[config.mk]
export PLATFORM = ihp-sg13g2
export DESIGN_NAME = fetch_fifo
export DESIGN_NICKNAME = d
export VERILOG_FILES = /design/src/rtl/tb_fetch_ctrl.sv
export SDC_FILE = /design/constraint.sdc
export NUM_CORES = 1
export LEC_CHECK = 0
export BUFFER_PORTS_ARGS = -buffer_cell sg13g2_buf_2
export CAP_MARGIN = 20
export CORE_UTILIZATION = 30
export DETAILED_ROUTE_END_ITERATION = 7
export GPL_TIMING_DRIVEN = 0
export PLACE_DENSITY_LB_ADDON = 0.08
export SYNTH_ARGS = -nofsm -noshare
export SYNTH_HDL_FRONTEND = slang
export SYNTH_SLANG_ARGS = --single-unit
export TNS_END_PERCENT = 10
[constraint.sdc]
create_clock -name clk -period 0.8 [get_ports clk]
set_input_delay 0.16 -clock clk [delete_from_list [all_inputs] [get_ports clk]]
set_output_delay 0.16 -clock clk [all_outputs]
set_load 0.005 [all_outputs]
[src/rtl/tb_fetch_ctrl.sv]
// Fetch controller: walks a 2D tile in SRAM line by line and streams each line, with lane mask and end-of-row flag, to the transpose buffer.
// Latency: first sram_ren one cycle after start is sampled; a line reaches tb_valid two cycles after its sram_ren; one line per cycle sustained.
// Backpressure: tb_ready low holds the 2-entry skid FIFO head stable; reads pause while FIFO occupancy plus the in-flight read would exceed two.
//
// Ports: clk/rst (async active-high); cfg_* tile description latched on an accepted start;
//        sram_ren/sram_addr/sram_rdata line-read port (1-cycle read latency);
//        tb_valid/tb_ready/tb_data/tb_valid_mask/tb_row_last stream to the transpose buffer;
//        busy while a tile is in progress, done one-cycle completion pulse.

// Small generic FIFO; head entry is presented combinationally from storage.
module fetch_fifo #(
    parameter int WIDTH = 8,
    parameter int DEPTH = 2
) (
    input  logic                       clk,
    input  logic                       rst,
    input  logic                       push,
    input  logic [WIDTH-1:0]           push_dat,
    input  logic                       pop,
    output logic [WIDTH-1:0]           head_dat,
    output logic [$clog2(DEPTH+1)-1:0] count
);
    localparam int PTR_W = (DEPTH > 1) ? $clog2(DEPTH) : 1;
    localparam int CNT_W = $clog2(DEPTH + 1);

    logic [WIDTH-1:0] mem [DEPTH];
    logic [PTR_W-1:0] wr_ptr;
    logic [PTR_W-1:0] rd_ptr;

    function automatic logic [PTR_W-1:0] ptr_inc(input logic [PTR_W-1:0] p);
        return (p == PTR_W'(DEPTH - 1)) ? '0 : p + PTR_W'(1);
    endfunction

    always_ff @(posedge clk or posedge rst) begin
        if (rst) begin
            for (int i = 0; i < DEPTH; i++) begin
                mem[i] <= '0;
            end
            wr_ptr <= '0;
            rd_ptr <= '0;
            count  <= '0;
        end else begin
            if (push) begin
                mem[wr_ptr] <= push_dat;
                wr_ptr      <= ptr_inc(wr_ptr);
            end
            if (pop) begin
                rd_ptr <= ptr_inc(rd_ptr);
            end
            count <= count + CNT_W'(push) - CNT_W'(pop);
        end
    end

    assign head_dat = mem[rd_ptr];
endmodule


[ihp-sg13g2_excerpts/config.mk]
# Excerpt of ihp-sg13g2/config.mk
# A value set with ?= is a default, which the design's own settings replace.
export DONT_USE_CELLS += \
sg13g2_lgcp_1 \
sg13g2_sighold \
sg13g2_slgcp_1 \
sg13g2_dfrbp_2
export IO_PLACER_V ?= Metal2
export IO_PLACER_H ?= Metal3
export MIN_ROUTING_LAYER    ?= Metal2
export MAX_ROUTING_LAYER    ?= Metal5
[ihp-sg13g2_excerpts/tech.lef]
# Excerpt of ihp-sg13g2/lef/sg13g2_tech.lef
LAYER Metal2
  TYPE ROUTING ;
  DIRECTION VERTICAL ;
  PITCH 0.48 ;
  WIDTH 0.20 ;
END Metal2
LAYER Metal3
  TYPE ROUTING ;
  DIRECTION HORIZONTAL ;
  PITCH 0.42 ;
  WIDTH 0.20 ;
END Metal3
LAYER Metal4
  TYPE ROUTING ;
  DIRECTION VERTICAL ;
  PITCH 0.48 ;
  WIDTH 0.20 ;
END Metal4
LAYER Metal5
  TYPE ROUTING ;
  DIRECTION HORIZONTAL ;
  PITCH 0.42 ;
  WIDTH 0.20 ;
END Metal5
# Excerpt of ihp-sg13g2/lef/sg13g2_stdcell.lef
SITE CoreSite
  CLASS CORE ;
  SIZE 0.48 BY 3.78 ;
END CoreSite
[ihp-sg13g2_excerpts/setRC.tcl]
# Excerpt of ihp-sg13g2/setRC.tcl
# kohm/um and pF/um, for estimates until the routed wires are extracted.
set_layer_rc -layer Metal2 -resistance 2.53519E-03 -capacitance 1.69121E-04
set_layer_rc -layer Metal3 -resistance 1.54329E-03 -capacitance 1.82832E-04
set_layer_rc -layer Metal4 -resistance 6.31424E-04 -capacitance 1.66454E-04
set_layer_rc -layer Metal5 -resistance 6.84051E-04 -capacitance 8.57431E-05
set_wire_rc -signal -resistance 2.07259E-03 -capacitance 1.73072E-04
set_wire_rc -clock -resistance 2.48603E-03 -capacitance 1.44812E-04
[ihp-sg13g2_excerpts/cells.lib]
/* Excerpt of the cell library that the flow read, with its values unchanged. Cells: for some kinds
   of gate, the type with the most total area after synthesis (run 1). Some cells of the worst setup
   path after synthesis (run 1) are included. Some of that path's arcs have their delay table, in
   full. Further tables are examples, with their first few index points only. Other cells,
   attributes and tables are omitted. */
/* ihp-sg13g2/lib/sg13g2_stdcell_typ_1p20V_25C.lib */
library (sg13g2_stdcell_typ_1p20V_25C) {
  delay_model : table_lookup;
  capacitive_load_unit (1,pf);
  leakage_power_unit : "1pW";
  time_unit : "1ns";
  voltage_unit : "1V";
  input_threshold_pct_fall : 50;
  input_threshold_pct_rise : 50;
  nom_temperature : 25;
  nom_voltage : 1.2;
  output_threshold_pct_fall : 50;
  output_threshold_pct_rise : 50;
  slew_lower_threshold_pct_fall : 20;
  slew_lower_threshold_pct_rise : 20;
  slew_upper_threshold_pct_fall : 80;
  slew_upper_threshold_pct_rise : 80;
  operating_conditions (sg13g2_stdcell_typ_1p20V_25C) {
    process : 1;
    temperature : 25;
    voltage : 1.2;
  }
  lu_table_template (TIMING_DELAY_7x7ds1) {
    variable_1 : input_net_transition;
    variable_2 : total_output_net_capacitance;
  }
  power_lut_template (passive_POWER_7x1ds1) {
    variable_1 : input_transition_time;
  }
  cell (sg13g2_buf_8) {
    area : 23.5872;
    cell_leakage_power : 692.69;
    pin (X) {
      direction : "output";
      function : "A";
      timing () {
        related_pin : "A";
        timing_sense : positive_unate;
        timing_type : combinational;
        cell_rise (TIMING_DELAY_7x7ds1) {
          index_1 ("0.0186, 0.0966, 0.174, 0.3294, 0.6408, 1.263, 2.5074");
          index_2 ("0.001, 0.1872, 0.312, 0.5184, 0.864, 1.44, 2.4");
          values ( \
            "0.0558704, 0.128711, 0.172578, 0.244419, 0.365035, 0.565099, 0.898737", \
            "0.0936785, 0.167695, 0.211413, 0.283443, 0.403843, 0.604508, 0.938082", \
            "0.118276, 0.194256, 0.23788, 0.309986, 0.430223, 0.630608, 0.964049", \
            "0.153844, 0.234287, 0.277558, 0.348997, 0.468887, 0.668695, 1.00243", \
            "0.202884, 0.292883, 0.335451, 0.406911, 0.526009, 0.725633, 1.05896", \
            "0.269509, 0.377137, 0.419155, 0.489546, 0.608051, 0.806617, 1.13888", \
            "0.359444, 0.487487, 0.536873, 0.606497, 0.725066, 0.923544, 1.25452" \
          );
        }
      }
    }
    pin (A) {
      direction : "input";
      capacitance : 0.00856578;
    }
  }
  cell (sg13g2_dfrbpq_1) {
    area : 48.9888;
    cell_leakage_power : 510.516;
    pin (Q) {
      direction : "output";
      function : "IQ";
    }
    pin (CLK) {
      direction : "input";
      capacitance : 0.00276968;
      internal_power () {
        rise_power (passive_POWER_7x1ds1) {
          index_1 ("0.0186, 0.0966");
          values ( \
            "0.0110468, 0.0106605" \
          );
        }
      }
    }
    pin (D) {
      direction : "input";
      capacitance : 0.00141962;
    }
    pin (RESET_B) {
      direction : "input";
      capacitance : 0.00508666;
    }
    ff (IQ,IQN) {
      clear : "RESET_B'";
      clocked_on : "CLK";
      next_state : "D";
    }
  }
  cell (sg13g2_mux2_1) {
    area : 18.144;
    cell_leakage_power : 246.339;
    pin (X) {
      direction : "output";
      function : "(!S*A0)+(S*A1)";
    }
    pin (A0) {
      direction : "input";
      capacitance : 0.00278055;
    }
    pin (A1) {
      direction : "input";
      capacitance : 0.00288461;
    }
    pin (S) {
      direction : "input";
      capacitance : 0.00505031;
    }
  }
  cell (sg13g2_nand2b_2) {
    area : 14.5152;
    cell_leakage_power : 207.93;
    pin (Y) {
      direction : "output";
      function : "!(!A_N*B)";
    }
    pin (A_N) {
      direction : "input";
      capacitance : 0.00219968;
    }
    pin (B) {
      direction : "input";
      capacitance : 0.00561566;
    }
  }
  cell (sg13g2_nor2b_2) {
    area : 12.7008;
    pin (Y) {
      direction : "output";
      function : "!(A+!B_N)";
      timing () {
        related_pin : "B_N";
        timing_sense : positive_unate;
        timing_type : combinational;
        cell_rise (TIMING_DELAY_7x7ds1) {
          index_1 ("0.0186, 0.0966, 0.174, 0.3294, 0.6408, 1.263, 2.5074");
          index_2 ("0.001, 0.0468, 0.078, 0.1296, 0.216, 0.36, 0.6");
          values ( \
            "0.0785573, 0.213982, 0.30378, 0.452294, 0.700361, 1.11411, 1.80351", \
            "0.116584, 0.252127, 0.34221, 0.490906, 0.739416, 1.15316, 1.84362", \
            "0.14183, 0.278166, 0.368214, 0.51686, 0.765546, 1.17908, 1.86885", \
            "0.178896, 0.316831, 0.406917, 0.555457, 0.803968, 1.21797, 1.90772", \
            "0.230183, 0.372619, 0.462722, 0.611102, 0.859727, 1.27363, 1.96328", \
            "0.299348, 0.451771, 0.541562, 0.690273, 0.938432, 1.35275, 2.04218", \
            "0.39223, 0.563752, 0.653312, 0.801278, 1.05065, 1.46385, 2.15312" \
          );
        }
      }
    }
    pin (A) {
      direction : "input";
      capacitance : 0.00567165;
    }
    pin (B_N) {
      direction : "input";
      capacitance : 0.00268047;
    }
  }
  cell (sg13g2_xor2_1) {
    area : 14.5152;
    cell_leakage_power : 184.817;
    pin (X) {
      direction : "output";
      function : "(A^B)";
    }
    pin (A) {
      direction : "input";
      capacitance : 0.00574527;
    }
    pin (B) {
      direction : "input";
      capacitance : 0.00513561;
    }
  }
}
Yosys cells after proc, flatten, opt, wreduce, memory -nomap -nowiden --
Index checks and enable logic that the tools add are counted. W data, S select, Z words.
Word-level totals: output and inout port bits 10, register bits after elaboration 20, word-level logic and storage cells 23, input port bits 12
Cells by class: add/sub/neg operators 4, mux-type cells 8, reductions and logical operators 1, magnitude comparators 3, bitwise logic cells 2
Operators by type and width (count):
- $mux W8 | 4
- $bwmux W16 | 1
- $demux W8 S1 | 1
- $ge A2 B2 Y1 const B | 2
- $not A1 Y2 | 2
- $add A1 B1 Y1 const B | 2
- $add A2 B1 Y2 | 1
- $lt A2 B1 Y1 const B | 1
- $mux W1 | 2
- $sub A2 B1 Y2 | 1
- $logic_and A1 B1 Y1 | 1

Longest topological paths before layout --
Gate-level depths: netlist (run 1).
word-level depth 6, mapped depth 4, depth with buffers taken out 3

Worst setup path before layout (run 1) --
Ideal clock, no wire load.
path type in2reg, start point in push, end point reg mem[12] in the netlist's numbering, cell stages on the path 3, data required time 0.678 ns, setup time 0.122 ns, data arrival time 0.536 ns, path slack 0.143 ns, path through buf_8 > nor2b_2 > mux2_1
RTL lines:
- start: declaration | RTL line 17 | input logic push,
- end signal: indexed assignment | RTL line 44 | mem[wr_ptr] <= push_dat;
- end: declaration | RTL line 26 | logic [WIDTH-1:0] mem [DEPTH];

Worst setup path in the final report (run 1) --
start point reg rd_ptr, end point out head_dat[7]
On the way: cells in the longest elaborated chain, start to end 4
Ends and longest elaborated chain:
- start: declaration | RTL line 28 | logic [PTR_W-1:0] rd_ptr;
- start signal: assignment | RTL line 48 | rd_ptr <= ptr_inc(rd_ptr);
- $not A1 Y2 (implied by the code) | RTL line 54 | assign head_dat = mem[rd_ptr];
- $mux W8 (implied by the code) (3 in a row) | RTL line 54
- end: declaration | RTL line 20 | output logic [WIDTH-1:0] head_dat,
No other way between the ends. The select of a mux whose other input is x is not followed.

The excerpt's cells in the synthesized netlist (run 1) --
Instances and area:
- dfrbpq_1 | count 20, area 979.8 um2
- mux2_1 | count 24, area 435.5 um2
- xor2_1 | count 3, area 43.5 um2
- buf_8 | count 1, area 23.6 um2
- nand2b_2 | count 1, area 14.5 um2
- nor2b_2 | count 1, area 12.7 um2
- other types (7) | count 8, area 85.3 um2
- all cells | count 58, area 1594.9 um2

Worst setup path after synthesis (run 1), arc by arc --
Ideal clock, no wire load.
Start of the path: path type in2reg, arrival at the input port 0.1600 ns
Arcs:
- buf_8 | arc A to X, transitions rise to rise, slew at the input 0.0000 ns, fanout 7, load capacitance 0.0318 pF, arc delay 0.0589 ns, arrival at the output 0.2189 ns
- nor2b_2 | arc B_N to Y, transitions rise to rise, slew at the input 0.0284 ns, fanout 4, load capacitance 0.0204 pF, arc delay 0.1407 ns, arrival at the output 0.3596 ns
- mux2_1 | arc S to X, transitions rise to fall, slew at the input 0.1066 ns, fanout 1, load capacitance 0.0014 pF, arc delay 0.1760 ns, arrival at the output 0.5356 ns
At the end point: data arrival time 0.5356 ns, data required time 0.6784 ns, path slack 0.1428 ns

==> flow_summary.yaml, run 1 <==
clocking:
  htree_levels: 2
  path_clk_slew_ns: 0.04
  cts_tree: "done"
  clock-root-buffer: "buf_4"
  numCtsBuffers: 5
  clock-sinks: 20
  clock_latency_ns: 0.19
  clockBufferDepth: 2
  holdBufCountCts: 0
finish:
  post-route-util_pct: 38.7
  area_growth_pct: 19.7
  final_layout_size_suffix_gt1_share_pct: 34.8
  fin_cells: 89
  final_area_um2: 1910
  fin_nets: 103
  n_antenna_cell: 0
sta:
  drv_fanout: 0
  finalCritPeriodShare_pct: 109
  fin_ws_ns: -0.0706
  slew_violations: 0
  setup_violations: 8
  relSlewSlack_pct: 90.6
  timing.fmax_mhz: 1150
  fin_setup_tns_ns: -0.518
  rsz0062_at_grt: "true"
  fin_crit_ns: 0.871
  hold_violations: 0
  tightest_slew_ns: 0.237
  finClkSkew_ns: 0.00133
placement:
  dp_hpwl_um: 1900
  portBuffers: 20
  place_congestion: 0.473
  place_inst: 82
  placed_area_um2: 1810
worst_hold_path:
  whs_path_depth: 2
  hp-start: "push"
  min_to: "wr_ptr"
  hold_class: "in2reg"
die:
  die_area_um2: 11600
  die_h_um: 108
  initial_core_util_pct: 32.3
  num_rows: 18
  coreArea_um2: 4930
  die_w_um: 108
  well_tap_count: 0
  io_pins: 22
job:
  maxCapViolCount: 0
critical_path:
  critical_path.cell_chain: "buf_8 -> mux2_1 -> buf_2"
  path_buf_inv: 2
  cpPeakStageDelay_ns: 0.20
  crit_required_ns: 0.64
  r2r_slack_ns: 0.07
  r2r_cells: 2
  r2r_start: "wr_ptr"
  critPathLaunchType: "register"
  r2r_end: "mem[1]"
  critPathKind: "reg2out"
  startpoint: "rd_ptr"
  endpoint_kind: "output port"
  slowest_stage: "dfrbpq_2"
  crit_arrival_ns: 0.71
  cp_max_fo: 8
  crit_family: "flip-flops"
logic_synthesis:
  yosys_warnings: 1
  synth_seq_cells: 20
  synthCells: 58
  syn_avg_cell_area_um2: 27.5
  synth.cell_area_um2: 1590
  yosysUniqueCellTypes: 13
  yosysSeqAreaShare_pct: 61.4
  synth_nets: 70
routing:
  wl_per_cell_um: 28.5
  num_vias: 486
  drt_iter0_drc: 12
  first_pass_iters: 2
  drc: 0
  drtAntennaViolNets: 0
  totalWireLength_um: 2540
  viasPerCell: 5.46
outcome:
  violations: "negative setup slack"
  status: "finished, violations left"
global_route:
  antenna_found_initial: 0
  grt_pass1_wl_um: 3770
  track_usage_pct: 3.34
  overflow: 0
  grt_max_degree: 9
  grt_pass1_vias: 578
pwr:
  finalPower_mw: 3.78
  ir_drop_uv: 8550
  power.leakage_nw: 199
  cellPowerDensity_nw_per_um2: 1980
## registers in the layout, indices dropped and copies added, names as in the netlist
signal,count
mem,16
count,2
rd_ptr,1
wr_ptr,1
## through the flow
stage,setup WS [ns],hold slack (ns)
after floorplan,0.104,0.239
after global placement,-0.134,0.268
after detailed placement,-0.143,0.266
after CTS,-0.0874,0.119
after global routing,-0.120,0.118
final,-0.0706,0.120
## metal layers
metal | routed length [um] | vias to the layer above | global-route usage [%]
Metal5 | 0 | - | 0
Metal1 | - | 281 | -
Metal4 | 0 | 0 | 0
Metal3 | 1160 | 0 | 5.43
Metal2 | 1380 | 205 | 8.26
## Yosys cell counts
cell | count | area, um^2
buf_2 | 1 | 9.07
xnor2_1 | 2 | 29.0
inv_1 | 1 | 5.44
mux2_1 | 24 | 435
dfrbpq_1 | 20 | 980
nor2b_2 | 1 | 12.7
nand2_2 | 1 | 10.9
buf_8 | 1 | 23.6
nand2b_1 | 1 | 9.07
o21ai_1 | 1 | 9.07
nand2b_2 | 1 | 14.5
nand3b_1 | 1 | 12.7
xor2_1 | 3 | 43.5
## worst max path at each step
stage               slack [ns]           to  cells past startpoint
floorplan                 0.10     count[0]                      1
global placement         -0.13       mem[6]                      2
detailed placement       -0.14  head_dat[7]                      4
CTS                      -0.09  head_dat[7]                      3
global route             -0.12  head_dat[7]                      3
finish                   -0.07  head_dat[7]                      3
## power breakdown
group          switching, mW  total (mW)  internal, mW
logic                  0.350        1.13         0.782
registers              0.174        2.21          2.04
clock network          0.208       0.437         0.229
total                  0.731        3.78          3.05
## repair_timing
action / CTS / global route
setup endpoints to repair: 8 / 8
setup buffers: 2 / 1
resized for setup: 4 / 0
cloned: 0 / 0
## placed cells by master, fill, tap and decap left out, drive strengths merged, types with 2 or more instances in the layout
| cell | synthesis | final |
|---|---|---|
| xor2 | 3 | 3 |
| nand2b | 2 | 2 |
| xnor2 | 2 | 2 |
| dfrbpq | 20 | 20 |
| mux2 | 24 | 24 |
| buf | 2 | 33 |
## area by class of cell
cell class	instances	area, um^2
flip-flops and latches	20	982
plain buffers	1	23.6
clock buffers	5	72.6
repair buffers	27	249
inverters	1	5.44
fillers	314	3020
multi-input cells	35	577
## logic make-up (layout without fill, tap and decap cells)
| group | count (synthesis) | in the layout | synth area share, % |
|---|---|---|---|
| flops | 20 | 20 | 61.4 |
| xor+xnor | 5 | 5 | 4.55 |
| simple gates | 5 | 5 | 3.75 |
| buf+inv | 3 | 34 | 2.39 |
| compound gates | 1 | 1 | 0.569 |
| mux | 24 | 24 | 27.3 |
(Power assumes the default switching activity.)
==> inputs of run 2 (changes only) <==
ABC_AREA = 1   (was unset)
==> flow_summary.yaml, run 2 <==
job:
  maxCapViolCount: 0
logic_synthesis:
  syn_avg_cell_area_um2: 18.4
  synthCells: 91
  synth_nets: 103
  synth_most_common_cell: "nand2_1"
  synth_top_flop_cell: "dfrbpq_1"
  synthTopCellsByArea: "dfrbpq_1, nand2_1, mux2_1, o21ai_1, inv_1"
  synth_area_leader_cell: "dfrbpq_1"
  synth_top_cell_area_share_pct: 58.5
  synth_seq_cells: 20
  yosysUniqueCellTypes: 14
  synth.cell_area_um2: 1670
  yosys_warnings: 1
  yosysSeqAreaShare_pct: 58.5
  ys_top_cells_by_count: "nand2_1, dfrbpq_1, o21ai_1, inv_1, mux2_1"
clocking:
  clockBufferDepth: 2
  htree_levels: 2
  numCtsBuffers: 5
  clock_latency_ns: 0.19
  path_clk_slew_ns: 0.04
  holdBufCountCts: 0
  clock-root-buffer: "buf_4"
  clock-sinks: 20
  cts_tree: "done"
sta:
  rsz0062_at_grt: "true"
  finClkSkew_ns: 0.00409
  drv_fanout: 0
  timing.fmax_mhz: 1150
  fin_crit_ns: 0.873
  slew_violations: 0
  tightest_slew_ns: 0.237
  hold_violations: 0
  fin_ws_ns: -0.0731
  finalCritPeriodShare_pct: 109
  relSlewSlack_pct: 90.6
  setup_violations: 8
  holdWs_ns: 0.158
placement:
  portBuffers: 21
  place_inst: 118
  placed_area_um2: 1910
  place_congestion: 0.467
  dp_hpwl_um: 2220
global_route:
  track_usage_pct: 3.84
  grt_pass1_wl_um: 4850
  grt_pass1_vias: 790
  antenna_found_initial: 0
  overflow: 0
  grt_max_degree: 9
critical_path:
  r2r_cells: 4
  r2r_slack_ns: 0.04
  crit_required_ns: 0.64
  critPathKind: "reg2out"
  r2r_end: "mem[6]"
  critical_path.cell_chain: "buf_8 -> mux2_1 -> buf_2"
  cpPeakStageDelay_ns: 0.20
  cp_max_fo: 8
  r2r_start: "wr_ptr"
  slowest_stage: "dfrbpq_2"
  critPathLaunchType: "register"
  crit_arrival_ns: 0.71
  endpoint_kind: "output port"
finish:
  final_layout_size_suffix_gt1_share_pct: 28.2
  final_common_cell: "nand2_1"
  n_antenna_cell: 0
  final_cell_mix: "nand2_1, buf_2, dfrbpq_1, o21ai_1, inv_1"
  post-route-util_pct: 37.8
  fillers: 356
  area_growth_pct: 20.7
  regMostFlops: "mem"
  fin_cells: 124
  fin_nets: 138
  seq_area_um2: 983
  largest_reg_flops: 16
  multiInputGateArea_um2: 588
  reg_top3: "mem: 16 flops, count: 2 flops"
  final_area_um2: 2020
die:
  die_h_um: 110
  coreArea_um2: 5340
  io_pins: 22
  die_area_um2: 12000
  die_w_um: 110
  well_tap_count: 0
  initial_core_util_pct: 31.3
  num_rows: 19
outcome:
  status: "finished, violations left"
  violations: "negative setup slack"
routing:
  viasPerCell: 5.44
  num_vias: 674
  first_pass_iters: 4
  drtAntennaViolNets: 0
  drc: 0
  wl_per_cell_um: 23.9
  totalWireLength_um: 2970
  drt_iter0_drc: 18
worst_hold_path:
  hold_class: "in2reg"
  whs_path_depth: 3
  min_to: "mem[5]"
  hp-start: "push_dat[5]"
pwr:
  ir_drop_uv: 11900
  cellPowerDensity_nw_per_um2: 1880
  power.leakage_nw: 215
  finalPower_mw: 3.80
run 2: changes by cell type in the layout (fill, tap and decap cells not counted), moves of 3 or more:
| cell | previous run | this run |
|---|---|---|
| nand2_1 | 0 | 23 |
| mux2_1 | 24 | 8 |
| o21ai_1 | 1 | 16 |
| inv_1 | 1 | 11 |
| buf_4 | 5 | 8 |
run 2: cells by family (layout without fill, tap and decap cells):
kind of cell	Yosys count	after routing	synth area share, %
AO/OA/AOI/OAI	16	16	8.67
XOR/XNOR	6	6	5.20
buffers and inverters	14	47	6.39
flip-flops	20	20	58.5
multiplexers	8	8	8.67
AND/OR/NAND/NOR	27	27	12.6
run 2: area by class of cell:
class,instances,area share (%)
Sequential cell,20,48.7
Multi-Input combinational cell,57,29.1
Timing Repair Buffer,29,13.8
Clock buffer,5,3.59
Inverter,11,2.96
Buffer,2,1.89
run 2: metrics by stage:
step,setup WS [ns],TNS [ns]
2_1_floorplan,0.104,0
3_3_place_gp,-0.151,-2.96
3_5_place_dp,-0.156,-4.24
4_1_cts,-0.0885,-0.643
5_1_grt,-0.121,-0.979
6_report,-0.0731,-0.553
run 2: critical path: cells and delay by family, from the launching register on:
kind	cells	cell delay, ns
DFF	1	0.20
buffers and inverters	2	0.17
muxes	1	0.16
run 2: layer usage:
metal / vias up / wire (um) / track usage, %
Metal1: 376 / - / -
Metal2: 296 / 1540 / 8.87
Metal3: 2 / 1420 / 6.74
Metal4: 0 / 4 / 0
Metal5: - / 0 / 0
run 2: how the worst max path moves through the flow:
| stage | to | start | depth (start not counted) |
|---|---|---|---|
| 3_5_place_dp | mem[13] | push | 5 |
| 5_1_grt | head_dat[1] | rd_ptr | 3 |
| 2_1_floorplan | count[0] | rst | 1 |
| 3_3_place_gp | mem[12] | rst | 2 |
| 6_report | head_dat[1] | rd_ptr | 3 |
| 4_1_cts | head_dat[6] | rd_ptr | 3 |
run 2: where the power goes:
group | total, mW | switching, mW | internal (mW)
sequential | 2.19 | 0.171 | 2.02
combinational | 1.17 | 0.489 | 0.679
clock | 0.448 | 0.219 | 0.230
run 2: repair_timing:
item,CTS,global route
setup buffers,2,0
pin swaps,0,0
gates resized for setup,7,2
endpoints found under the setup margin,20,20
cloned,0,0
==> inputs of run 3 (changes only) <==
clock period = 1.1 ns   (was 0.8 ns; I/O delays follow)
==> flow_summary.yaml, run 3 (synthesized netlist as in run 2, its figures left out) <==
critical_path:
  crit_arrival_ns: 0.82
  r2r_start: "wr_ptr"
  cp_max_fo: 8
  endpoint_kind: "output port"
  critPathLaunchType: "register"
  critical_path.cell_chain: "buf_2 -> buf_4 -> mux2_1 -> buf_2"
  path_buf_inv: 3
  startpoint: "rd_ptr"
  crit_family: "buffers and inverters"
  setup.worst_path.end: "head_dat[1]"
  r2r_slack_ns: 0.19
  cpMostUsedCell: "buf_2"
  crit_required_ns: 0.88
  crit_cells: 4
  slowest_stage: "dfrbpq_1"
  r2r_end: "mem[13]"
  r2r_cells: 4
  cpPeakStageDelay_ns: 0.17
  critPathKind: "reg2out"
global_route:
  track_usage_pct: 3.80
  overflow: 0
  grt_pass1_vias: 778
  grt_max_degree: 9
  grt_pass1_wl_um: 4770
  antenna_found_initial: 0
routing:
  num_vias: 663
  drt_iter0_drc: 21
  totalWireLength_um: 2980
  drtAntennaViolNets: 0
  wl_per_cell_um: 24.2
  wl_metal2_um: 1570
  metal3_length_um: 1400
  first_pass_iters: 4
  viasPerCell: 5.39
  wl_metal4_um: 10
  drc: 0
sta:
  tightest_slew_ns: 0.237
  relSlewSlack_pct: 90.5
  fin_ws_ns: 0.0582
  fin_crit_ns: 1.04
  finalCritPeriodShare_pct: 94.7
  finClkSkew_ns: 0.00364
  rsz0062_at_grt: "false"
  drv_fanout: 0
  setup_violations: 0
  fin_setup_tns_ns: 0
  timing.fmax_mhz: 960
  slew_violations: 0
  holdWs_ns: 0.218
  hold_violations: 0
pwr:
  cellPowerDensity_nw_per_um2: 1370
  finalPower_mw: 2.72
  power.leakage_nw: 217
  ir_drop_uv: 9080
finish:
  largest_reg_flops: 16
  area_growth_pct: 18.7
  final_common_cell: "nand2_1"
  reg_top3: "mem: 16 flops, count: 2 flops"
  fin_nets: 137
  n_antenna_cell: 0
  regMostFlops: "mem"
  final_layout_size_suffix_gt1_share_pct: 26.0
  final_cell_mix: "nand2_1, buf_2, dfrbpq_1, o21ai_1, inv_1"
placement:
  pre_cts_ws_ns: 0.0841
  place_congestion: 0.467
  portBuffers: 21
  dp_hpwl_um: 2220
clocking:
  clock-root-buffer: "buf_4"
  path_clk_slew_ns: 0.04
  htree_levels: 2
  cts_tree: "done"
  clockBufferDepth: 2
  clock-sinks: 20
  numCtsBuffers: 5
  postCtsSetupRepairBufs: 0
  clock_latency_ns: 0.19
die:
  well_tap_count: 0
  coreArea_um2: 5340
  io_pins: 22
  num_rows: 19
  die_area_um2: 12000
  die_h_um: 110
  die_w_um: 110
  initial_core_util_pct: 31.3
job:
  maxCapViolCount: 0
worst_hold_path:
  hold_class: "in2reg"
outcome:
  status: "completed"
run 3: cell types whose count changed in the layout (fill, tap and decap cells not counted), sizes merged:
cell  previous run  this run
buf             36        35
run 3: where the power goes:
part	total, mW	internal [mW]	switching (mW)
Combinational	0.818	0.463	0.355
Clock	0.327	0.167	0.159
Sequential	1.58	1.46	0.117
run 3: layout make-up:
type	count	area (um^2)
inverter	11	59.9
sequential	20	980
multi-input combinational	57	588
fill	357	3350
buffer	3	47.2
clock buffer	5	72.6
timing repair buffer	27	241
run 3: stage by stage:
step           cell area (um^2)  cells  util (%)
2_1_floorplan              1670     91         -
3_3_place_gp               1870    112      34.9
3_5_place_dp               1910    118      35.7
4_1_cts                    1990    123      37.2
5_1_grt                    1990    123      37.2
6_report                   1990    123      37.2
run 3: metal layers:
| metal | vias up | share of wire [%] | track usage [%] |
|---|---|---|---|
| Metal5 | - | 0 | 0 |
| Metal4 | 0 | 0.34 | 0 |
| Metal3 | 2 | 47 | 6.63 |
| Metal2 | 288 | 53 | 8.83 |
| Metal1 | 373 | - | - |
run 3: how the worst min path moves through the flow:
stage | from | endpoint | slack (ns) | cells after the start
after detailed placement | mem[11] | mem[11] | 0.28 | 2
after global placement | mem[11] | mem[11] | 0.28 | 2
final | pop | rd_ptr | 0.22 | 2
after global routing | push_dat[4] | mem[4] | 0.21 | 3
after floorplan | mem[12] | mem[12] | 0.27 | 2
after CTS | push_dat[1] | mem[9] | 0.22 | 3
run 3: timing repair:
| item | 4_1_cts | 5_1_grt |
|---|---|---|
| gates resized for setup | 2 | 0 |
| hold buffers | 0 | 0 |
| setup endpoints to repair | 8 | 0 |
